**src/rtl/fft_stream_host.sv**
```systemverilog
// rtl/fft_stream_host.sv - frame-buffered radix-2 butterfly engine with stream in/out and LFSR payload
// Samples are loaded into a local frame, transformed in place one butterfly per cycle, then streamed out.
module fft_stream_host #(
    parameter int          N_POINTS   = 8,
    parameter int          DATA_WIDTH = 16,
    parameter logic [39:0] GEN_SEED   = 40'h123456789A
) (
    input  logic                  clk,
    input  logic                  rst,
    input  logic                  in_valid,
    output logic                  in_ready,
    input  logic [DATA_WIDTH-1:0] in_real,
    input  logic [DATA_WIDTH-1:0] in_imag,
    input  logic [1:0]            mode,
    input  logic                  mix_en,
    input  logic [DATA_WIDTH-1:0] mix_word,
    output logic [39:0]           gen_word,
    output logic                  out_valid,
    input  logic                  out_ready,
    output logic [DATA_WIDTH-1:0] out_real,
    output logic [DATA_WIDTH-1:0] out_imag,
    output logic                  out_last,
    output logic                  busy,
    output logic                  overflow
);
    localparam int LOG2 = $clog2(N_POINTS);
    localparam int SW   = (LOG2 > 1) ? $clog2(LOG2) : 1;
    localparam int KW   = LOG2 - 1;
    localparam logic [39:0]     SEED       = (GEN_SEED == 40'd0) ? 40'd1 : GEN_SEED;
    localparam logic [SW-1:0]   LAST_STAGE = SW'(LOG2 - 1);
    localparam logic [KW-1:0]   LAST_K     = {KW{1'b1}};
    localparam logic [LOG2-1:0] LAST_IDX   = {LOG2{1'b1}};

    typedef enum logic [1:0] {LOAD, COMPUTE, MIX, UNLOAD} state_t;

    state_t                state;
    logic [DATA_WIDTH-1:0] re_mem [N_POINTS];
    logic [DATA_WIDTH-1:0] im_mem [N_POINTS];
    logic [LOG2-1:0]       idx;
    logic [SW-1:0]         stage;
    logic [KW-1:0]         k;
    logic                  scaled;
    logic                  bypass;
    logic                  mix_lat;
    logic [39:0]           lfsr;

    logic [LOG2-1:0]       span, k_ext, bf_i, bf_j;
    logic [DATA_WIDTH-1:0] a_re, b_re, a_im, b_im;
    logic [DATA_WIDTH:0]   s_re, d_re, s_im, d_im;
    logic                  bf_ovf;

    function automatic logic [DATA_WIDTH-1:0] trim(input logic [DATA_WIDTH:0] v, input logic sc);
        return sc ? v[DATA_WIDTH:1] : v[DATA_WIDTH-1:0];
    endfunction

    function automatic logic wide_ovf(input logic [DATA_WIDTH:0] v);
        return v[DATA_WIDTH] ^ v[DATA_WIDTH-1];
    endfunction

    // Butterfly k of a stage: insert a zero at bit 'stage' of k to get the lower index.
    always_comb begin
        span   = LOG2'(1) << stage;
        k_ext  = LOG2'(k);
        bf_i   = (((k_ext >> stage) << stage) << 1) | (k_ext & (span - LOG2'(1)));
        bf_j   = bf_i | span;
        a_re   = re_mem[bf_i];
        b_re   = re_mem[bf_j];
        a_im   = im_mem[bf_i];
        b_im   = im_mem[bf_j];
        s_re   = {a_re[DATA_WIDTH-1], a_re} + {b_re[DATA_WIDTH-1], b_re};
        d_re   = {a_re[DATA_WIDTH-1], a_re} - {b_re[DATA_WIDTH-1], b_re};
        s_im   = {a_im[DATA_WIDTH-1], a_im} + {b_im[DATA_WIDTH-1], b_im};
        d_im   = {a_im[DATA_WIDTH-1], a_im} - {b_im[DATA_WIDTH-1], b_im};
        bf_ovf = !scaled && (wide_ovf(s_re) || wide_ovf(d_re) || wide_ovf(s_im) || wide_ovf(d_im));
    end

    always_ff @(posedge clk or posedge rst) begin
        if (rst) begin
            state    <= LOAD;
            idx      <= '0;
            stage    <= '0;
            k        <= '0;
            scaled   <= 1'b0;
            bypass   <= 1'b0;
            mix_lat  <= 1'b0;
            overflow <= 1'b0;
            lfsr     <= SEED;
            for (int n = 0; n < N_POINTS; n++) begin
                re_mem[n] <= '0;
                im_mem[n] <= '0;
            end
        end else begin
            // The payload generator idles only while waiting for input.
            if (state != LOAD || in_valid)
                lfsr <= {lfsr[38:0], lfsr[39] ^ lfsr[37] ^ lfsr[20] ^ lfsr[18]};
            case (state)
                LOAD: if (in_valid) begin
                    re_mem[idx] <= in_real;
                    im_mem[idx] <= in_imag;
                    idx         <= idx + 1'b1;
                    if (idx == '0) begin
                        scaled   <= (mode == 2'd1);
                        bypass   <= (mode == 2'd2);
                        mix_lat  <= mix_en;
                        overflow <= 1'b0;
                    end
                    if (idx == LAST_IDX) begin
                        stage <= '0;
                        k     <= '0;
                        if (bypass) state <= mix_lat ? MIX : UNLOAD;
                        else        state <= COMPUTE;
                    end
                end
                COMPUTE: begin
                    re_mem[bf_i] <= trim(s_re, scaled);
                    re_mem[bf_j] <= trim(d_re, scaled);
                    im_mem[bf_i] <= trim(s_im, scaled);
                    im_mem[bf_j] <= trim(d_im, scaled);
                    overflow     <= overflow | bf_ovf;
                    k            <= k + 1'b1;
                    if (k == LAST_K) begin
                        if (stage == LAST_STAGE) begin
                            stage <= '0;
                            state <= mix_lat ? MIX : UNLOAD;
                        end else begin
                            stage <= stage + 1'b1;
                        end
                    end
                end
                MIX: begin
                    for (int n = 0; n < N_POINTS; n++)
                        re_mem[n] <= re_mem[n] ^ mix_word;
                    state <= UNLOAD;
                end
                UNLOAD: if (out_ready) begin
                    idx <= idx + 1'b1;
                    if (idx == LAST_IDX) state <= LOAD;
                end
                default: state <= LOAD;
            endcase
        end
    end

    assign in_ready  = (state == LOAD);
    assign out_valid = (state == UNLOAD);
    assign busy      = (state == COMPUTE) || (state == MIX);
    assign out_last  = (state == UNLOAD) && (idx == LAST_IDX);
    assign out_real  = (state == UNLOAD) ? re_mem[idx] : '0;
    assign out_imag  = (state == UNLOAD) ? im_mem[idx] : '0;
    assign gen_word  = lfsr;

endmodule

```
**config.mk**
```make
export PLATFORM = asap7
export DESIGN_NAME = fft_stream_host
export DESIGN_NICKNAME = d
export VERILOG_FILES = /design/src/rtl/fft_stream_host.sv
export SDC_FILE = /design/constraint.sdc
export NUM_CORES = 2
export LEC_CHECK = 0
export BUFFER_PORTS_ARGS = -buffer_cell BUFx4_ASAP7_75t_R
export CAP_MARGIN = 20
export CORE_ASPECT_RATIO = 1.2
export CORE_MARGIN = 0.75
export CORE_UTILIZATION = 45
export CORNER = TC
export CTS_CLUSTER_DIAMETER = 40
export DETAILED_ROUTE_END_ITERATION = 6
export GPL_TIMING_DRIVEN = 1
export PLACE_DENSITY = 0.66
export SLEW_MARGIN = 20
export SYNTH_ARGS = -nofsm -noshare
export SYNTH_HDL_FRONTEND = slang
export SYNTH_SLANG_ARGS = --single-unit
```
**constraint.sdc**
```tcl
# times in ps, capacitances in fF
create_clock -name clk -period 2840 [get_ports clk]
set_input_delay 284 -clock clk [delete_from_list [all_inputs] [get_ports clk]]
set_output_delay 284 -clock clk [all_outputs]
set_load 5 [all_outputs]
```
; ---- Yosys cells after proc, flatten, opt, wreduce, memory -nomap -nowiden
; Index checks and enable logic that the tools add are counted.
[word_totals]
regBits = 309
input_bits = 55
output_inout_bits = 77
wordCells = 164
[op_classes]
n_addsub = 8
n_lt_le_gt_ge = 6
eq_ne = 15
shift = 3
muxes = 60
bitwise_logic = 22
n_reduce_logical = 25
[ops]
columns = operator, count
row1 = bitwise mux 128 bit, 6
row2 = case mux 128 bit (3 select lines), 1
row3 = two-way mux 16 bit, 21
row4 = binary-select mux 16 bit (select 3 bit), 6
row5 = two-way mux 128 bit, 2
row6 = case mux 128 bit (2 select lines), 1
row7 = demux 16 bit (select 3 bit), 3
row8 = bitwise XOR 16 bit, 8
row9 = adder 16 x 16 -> 17 bit, 2
row10 = subtractor 16 x 16 -> 17 bit, 2
row11 = two-way mux 2 bit, 10
row12 = ">= comparator 4 bit, second input constant", 3
row13 = "< comparator 4 x 1 -> 1 bit, second input constant", 3
row14 = NOT 3 -> 4 bit, 3
row15 = AND reduction 3 bit, 4
row16 = "equality test 2 bit, second input constant", 5
row17 = "!= test 2 x 1 -> 1 bit, second input constant", 4
row18 = case mux 2 bit (2 select lines), 2
row19 = case mux 2 bit (4 select lines), 1
row20 = bitwise XOR 1 bit, 7
row21 = two-way mux 3 bit, 2
row22 = "!= test 2 bit, second input constant", 3
row23 = bitwise OR 3 bit, 2
row24 = case mux 3 bit (2 select lines), 1
row25 = 22 further kinds, 37

; ---- Depth between registers and ports, before layout
[logic_depth]
ltp_word = 17
ltp_mapped = 24
ltp_nobuf = 20

; ---- Worst setup path before layout
; OpenSTA, ideal clock, no wires.
[synth_path]
path_kind = reg-to-reg
startpoint = register k[1]
endpoint = register re_mem[30] (netlist name)
setup_ps = 28.0
t_arrival_ps = 704.5
t_required_ps = 2812.0
slack_ps = 2107.5
stages_incl_launch_ff = 21
path_buffers = 3
period_less_slack_ps = 732.5
cell_sequence = DFFASRHQNx1 > BUFx6f > BUFx3 > BUFx3 > OA211x2 > OA21x2 > AO22x1 > AO21x1 > AND2x2 > AO32x1 > OA21x2 > AO21x2 > AO21x1 > MAJx2 > MAJx2 > FAx1 > AND2x2 > OR2x2 > AO21x1 > AO21x1 > AOI22x1
[synth_via]
elab_chain_len = 13
word_cells_on_any_way = 30
classes_between = add/sub: 2 / order compare: 4 / shift: 2 / mux: 15 / bitwise: 5 / reduce/logical: 2
[synth_lines]
columns = element, line
row1 = start: declaration, 41  ; logic [KW-1:0] k;
row2 = start signal: assignment, 120  ; k <= k + 1'b1;
row3 = >> shifter 2 x 2 -> 3 bit, 64  ; bf_i = (((k_ext >> stage) << stage) << 1) | (k_ext & (span - LOG2'(1)));
row4 = left shift 3 x 2 -> 2 bit, 64
row5 = bitwise OR 3 bit *, 64
row6 = bitwise OR 3 bit, 65  ; bf_j = bf_i | span;
row7 = NOT 3 -> 4 bit (implied by the code), "67, 116"
row8 = binary-select mux 16 bit (select 3 bit), 67  ; b_re = re_mem[bf_j];
row9 = two-way mux 16 bit (implied by the code) (2 in series), 67
row10 = adder 16 x 16 -> 17 bit, 70  ; s_re = {a_re[DATA_WIDTH-1], a_re} + {b_re[DATA_WIDTH-1], b_re};
row11 = two-way mux 16 bit, 53  ; return sc ? v[DATA_WIDTH:1] : v[DATA_WIDTH-1:0];
row12 = bitwise mux 128 bit, 115  ; re_mem[bf_i] <= trim(s_re, scaled);
row13 = bitwise mux 128 bit *, 116  ; re_mem[bf_j] <= trim(d_re, scaled);
row14 = case mux 128 bit (3 select lines) *, 96  ; case (state)
row15 = end signal: indexed assignment, 98  ; re_mem[idx] <= in_real;
row16 = end signal: indexed assignment, 115
row17 = end signal: indexed assignment, 116
row18 = end: declaration, 37  ; logic [DATA_WIDTH-1:0] re_mem [N_POINTS];
; Mark *: on every way between the ends. The rest lies on a longest branch, timed or not. The select of a mux whose other input is x is not followed.
; A chain may end at the register's enable or synchronous reset.

; ---- Worst setup path in the final report
[layout_path]
startpoint = register k[0]
endpoint = register re_mem[46] (netlist name)
; The elaborated chain is that of the path after synthesis.

==> impl_metrics.json <==
{
  "status": "complete, but fails checks",
  "violations": "max-slew violations",
  "ys_seq_area_frac": 0.2306,
  "critPathMaxStageDelay_ps": 118,
  "max_slew_margin": -0.01801,
  "yosys.area_share.adder": 0.008380,
  "fin_tns_setup_ps": 0,
  "clk_pin_slew_ps": 18,
  "die_h_um": 38.31,
  "grt_setup_unrepaired": "false",
  "syn_area_per_cell_um2": 0.1233,
  "grt-ovfl-total": 0,
  "die_area_um2": 1232,
  "crit_required_ps": 2926,
  "layout.nets": 4298,
  "worstPathArrival_ps": 1193,
  "timing.final.ws_setup_ps": 1733,
  "htreeDepth": 1,
  "yosys.area_share.simple": 0.1870,
  "dp_worst_setup_slack_ps": 1766,
  "synth-compound-area-share": 0.4337,
  "crit_family": "compound AO/OA/AOI/OAI gates",
  "wirelength_um": 21340,
  "worstHoldStart": "im_mem[9]$_DFFE_PP0P_",
  "synth_area_leader_cell": "DFFASRHQNx1",
  "wl_per_cell_um": 4.650,
  "hp-class": "register to register",
  "yosys_warnings": 1,
  "place_congestion": 0.6688,
  "dr.pass1.iters": 6,
  "drc": 0,
  "cts_root_buf": "BUFx8",
  "dp_cells": 4551,
  "fp-row-count": 136,
  "synth.area.top_cells": "DFFASRHQNx1 23%, AO21x1 7.7%, OA21x2 6.6%",
  "synth_comb_area_leader": "compound AO/OA/AOI/OAI gates",
  "postLayoutCellArea_um2": 528.3,
  "antenna_cells": 0,
  "synth_area_um2": 508.1,
  "min_to": "im_mem[9]$_DFFE_PP0P_",
  "rr_endpoint": "re_mem[46]$_DFFE_PP0P_",
  "clk_latency_ps": 98,
  "place_area_um2": 519.2,
  "max-clock-path-buffers": 3,
  "cts-buffers-inserted": 20,
  "cts_resized": 0,
  "crit_fanout": 91,
  "synth_most_common_cell": "AO21x1",
  "post-route-min-period_ps": 1107,
  "netlist_instances": 4120,
  "critPathLaunchType": "register",
  "async_reset_ff_frac": 1.000,
  "cts_tree": "done",
  "cts_setup_buffers": 0,
  "path_buf_inv": 3,
  "drive_gt1_frac": 0.3241,
  "ys_ff_latch": 309,
  "areaGrowthSynthToFinish_pct": 3.989,
  "grt_pass1_wl_um": 28560,
  "start_util": 0.4519,
  "final_cells": 4590,
  "cp_cell_sequence": "BUFx6f, BUFx3, BUFx3, OR3x1, AO21x2, NOR2x1, OR5x1, XNOR2x2, AO221x1, AOI211x1, AO21x1, OAI21x1, AND2x2, OA222x2, AOI21x1, FAx1, AND2x2, AOI21x1, OA211x2, OR4x1, OA211x2",
  "grt_use_total": 0.1971,
  "drt_iter0_markers": 1821,
  "max_slew.worst_pin.slew_ps": 325.8,
  "synth_cell_type_count": 57,
  "grt_max_degree": 131,
  "setup_viol": 0,
  "ctsHoldBuffers": 0,
  "worstRegToRegCells": 21,
  "postRouteAntennaNets": 0,
  "fp.dieW_um": 32.17,
  "period_share": 0.3897,
  "vias_per_cell": 10.88,
  "synth_top_area_frac": 0.2306,
  "grt_pass1_vias": 40130,
  "hold_viol": 0,
  "maxCapViolCount": 0,
  "worst_setup_path_end_kind": "register",
  "worstReg2RegStart": "k[0]$_DFFE_PP0P_",
  "rrSetupSlack_ps": 1733,
  "dp_hpwl_um": 13740,
  "synthXorXnorAreaFrac": 0.04993,
  "crit_path_top_delay_cell": "BUFx3",
  "dr_total_vias": 49950,
  "io_buffers": 131,
  "drv_slew": 15,
  "fmaxAchievable_mhz": 903.5,
  "core_area_um2": 1124,
  "cts_num_sinks": 309,
  "skew_ps": 10.74,
  "synthTopCellsByCount": "447 x AO21x1, 373 x BUFx2, 327 x OA21x2",
  "io_pins": 132,
  "critPathKind": "register to register",
  "dominantRegCellSynth": "DFFASRHQNx1",
  "worstHoldPathCells": 1
}
how the worst max path moves through the flow:
stage | depth (start not counted) | startpoint | endpoint | slack (ps)
global placement | 21 | k[0]$_DFFE_PP0P_ | re_mem[46]$_DFFE_PP0P_ | 1781
finish | 21 | k[0]$_DFFE_PP0P_ | re_mem[46]$_DFFE_PP0P_ | 1733
global route | 21 | k[0]$_DFFE_PP0P_ | re_mem[46]$_DFFE_PP0P_ | 1720
CTS | 21 | k[0]$_DFFE_PP0P_ | re_mem[46]$_DFFE_PP0P_ | 1761
floorplan | 1 | rst | gen_word[11]$_DFFE_PP1P_ | 1357
detailed placement | 21 | k[0]$_DFFE_PP0P_ | re_mem[46]$_DFFE_PP0P_ | 1766
layout make-up:
class	instances	area [µm²]
multi-input combinational	3088	345.0
tap	341	9.944
clock buffer	27	7.203
clock inverter	9	1.298
inverter	301	13.40
sequential	309	117.1
timing repair buffer	206	20.86
fill	6137	596.0
tie	309	13.52
state kept, by name (all words and copies together) (netlist names):
name and flops:
bypass 1, k 2, gen_word 40, stage 2, scaled 1, mix_lat 1, idx 3, re_mem 128
im_mem 128, overflow 1, state 2
per-stage QoR:
stage	hold WS, ps	util
global route	60.33	0.4699
detailed placement	58.26	0.4618
global placement	57.82	0.4617
floorplan	56.03	-
CTS	57.75	0.4694
finish	57.41	0.4699
layer usage:
metal,global-route usage,routed length [µm],up-vias
M3,0.3972,10140,6572
M6,0.002520,62,16
M7,0.001922,29,-
M5,0.08562,1508,59
M2,0.3925,5526,26760
M1,-,-,15400
M4,0.09008,4076,1151
kinds of logic (layout without fill, tap and decap cells):
family	after synthesis	count (layout)
AO/OA/AOI/OAI	1859	1859
XOR/XNOR	158	158
adder cells (fa/ha/maj)	28	28
buffers and inverters	722	543
flip-flops	309	309
other	1	309
AND/OR/NAND/NOR	1043	1043
cells in the final DEF, fill, tap and decap left out, types with 17 or more instances in the layout:
cell type	count
AND3x1	145
OA21x2	327
BUFx4	131
AOI21x1	117
OAI22x1	56
INVx1	291
AOI22x1	45
OR2x2	63
AO32x1	139
NAND2x1	299
MAJx2	20
XOR2x2	17
AND4x1	37
AO221x1	181
AO21x1	447
OA211x2	216
OR4x1	51
NOR2x1	85
BUFx16f	19
OA22x2	47
OR3x1	161
AND2x2	160
AO22x1	50
AOI211x1	23
DFFASRHQNx1	309
XNOR2x2	139
TIEHIx1	309
OAI21x1	68
AO222x2	66
BUFx3	63
worst reg2reg max path, stage by stage, from the launching register on:
cell and delay [ps]:
DFFASRHQNx1 73, BUFx6f 53, BUFx3 121, BUFx3 126, OR3x1 88, AO21x2 40, NOR2x1 16, OR5x1 71
XNOR2x2 46, AO221x1 42, AOI211x1 37, AO21x1 34, OAI21x1 11, AND2x2 23, OA222x2 32, AOI21x1 23
FAx1 80, AND2x2 36, AOI21x1 22, OA211x2 50, OR4x1 37, OA211x2 35
Power is left out: the tool's default activity adds up to more than one toggle a clock period on the data nets, which glitch-free logic cannot reach.
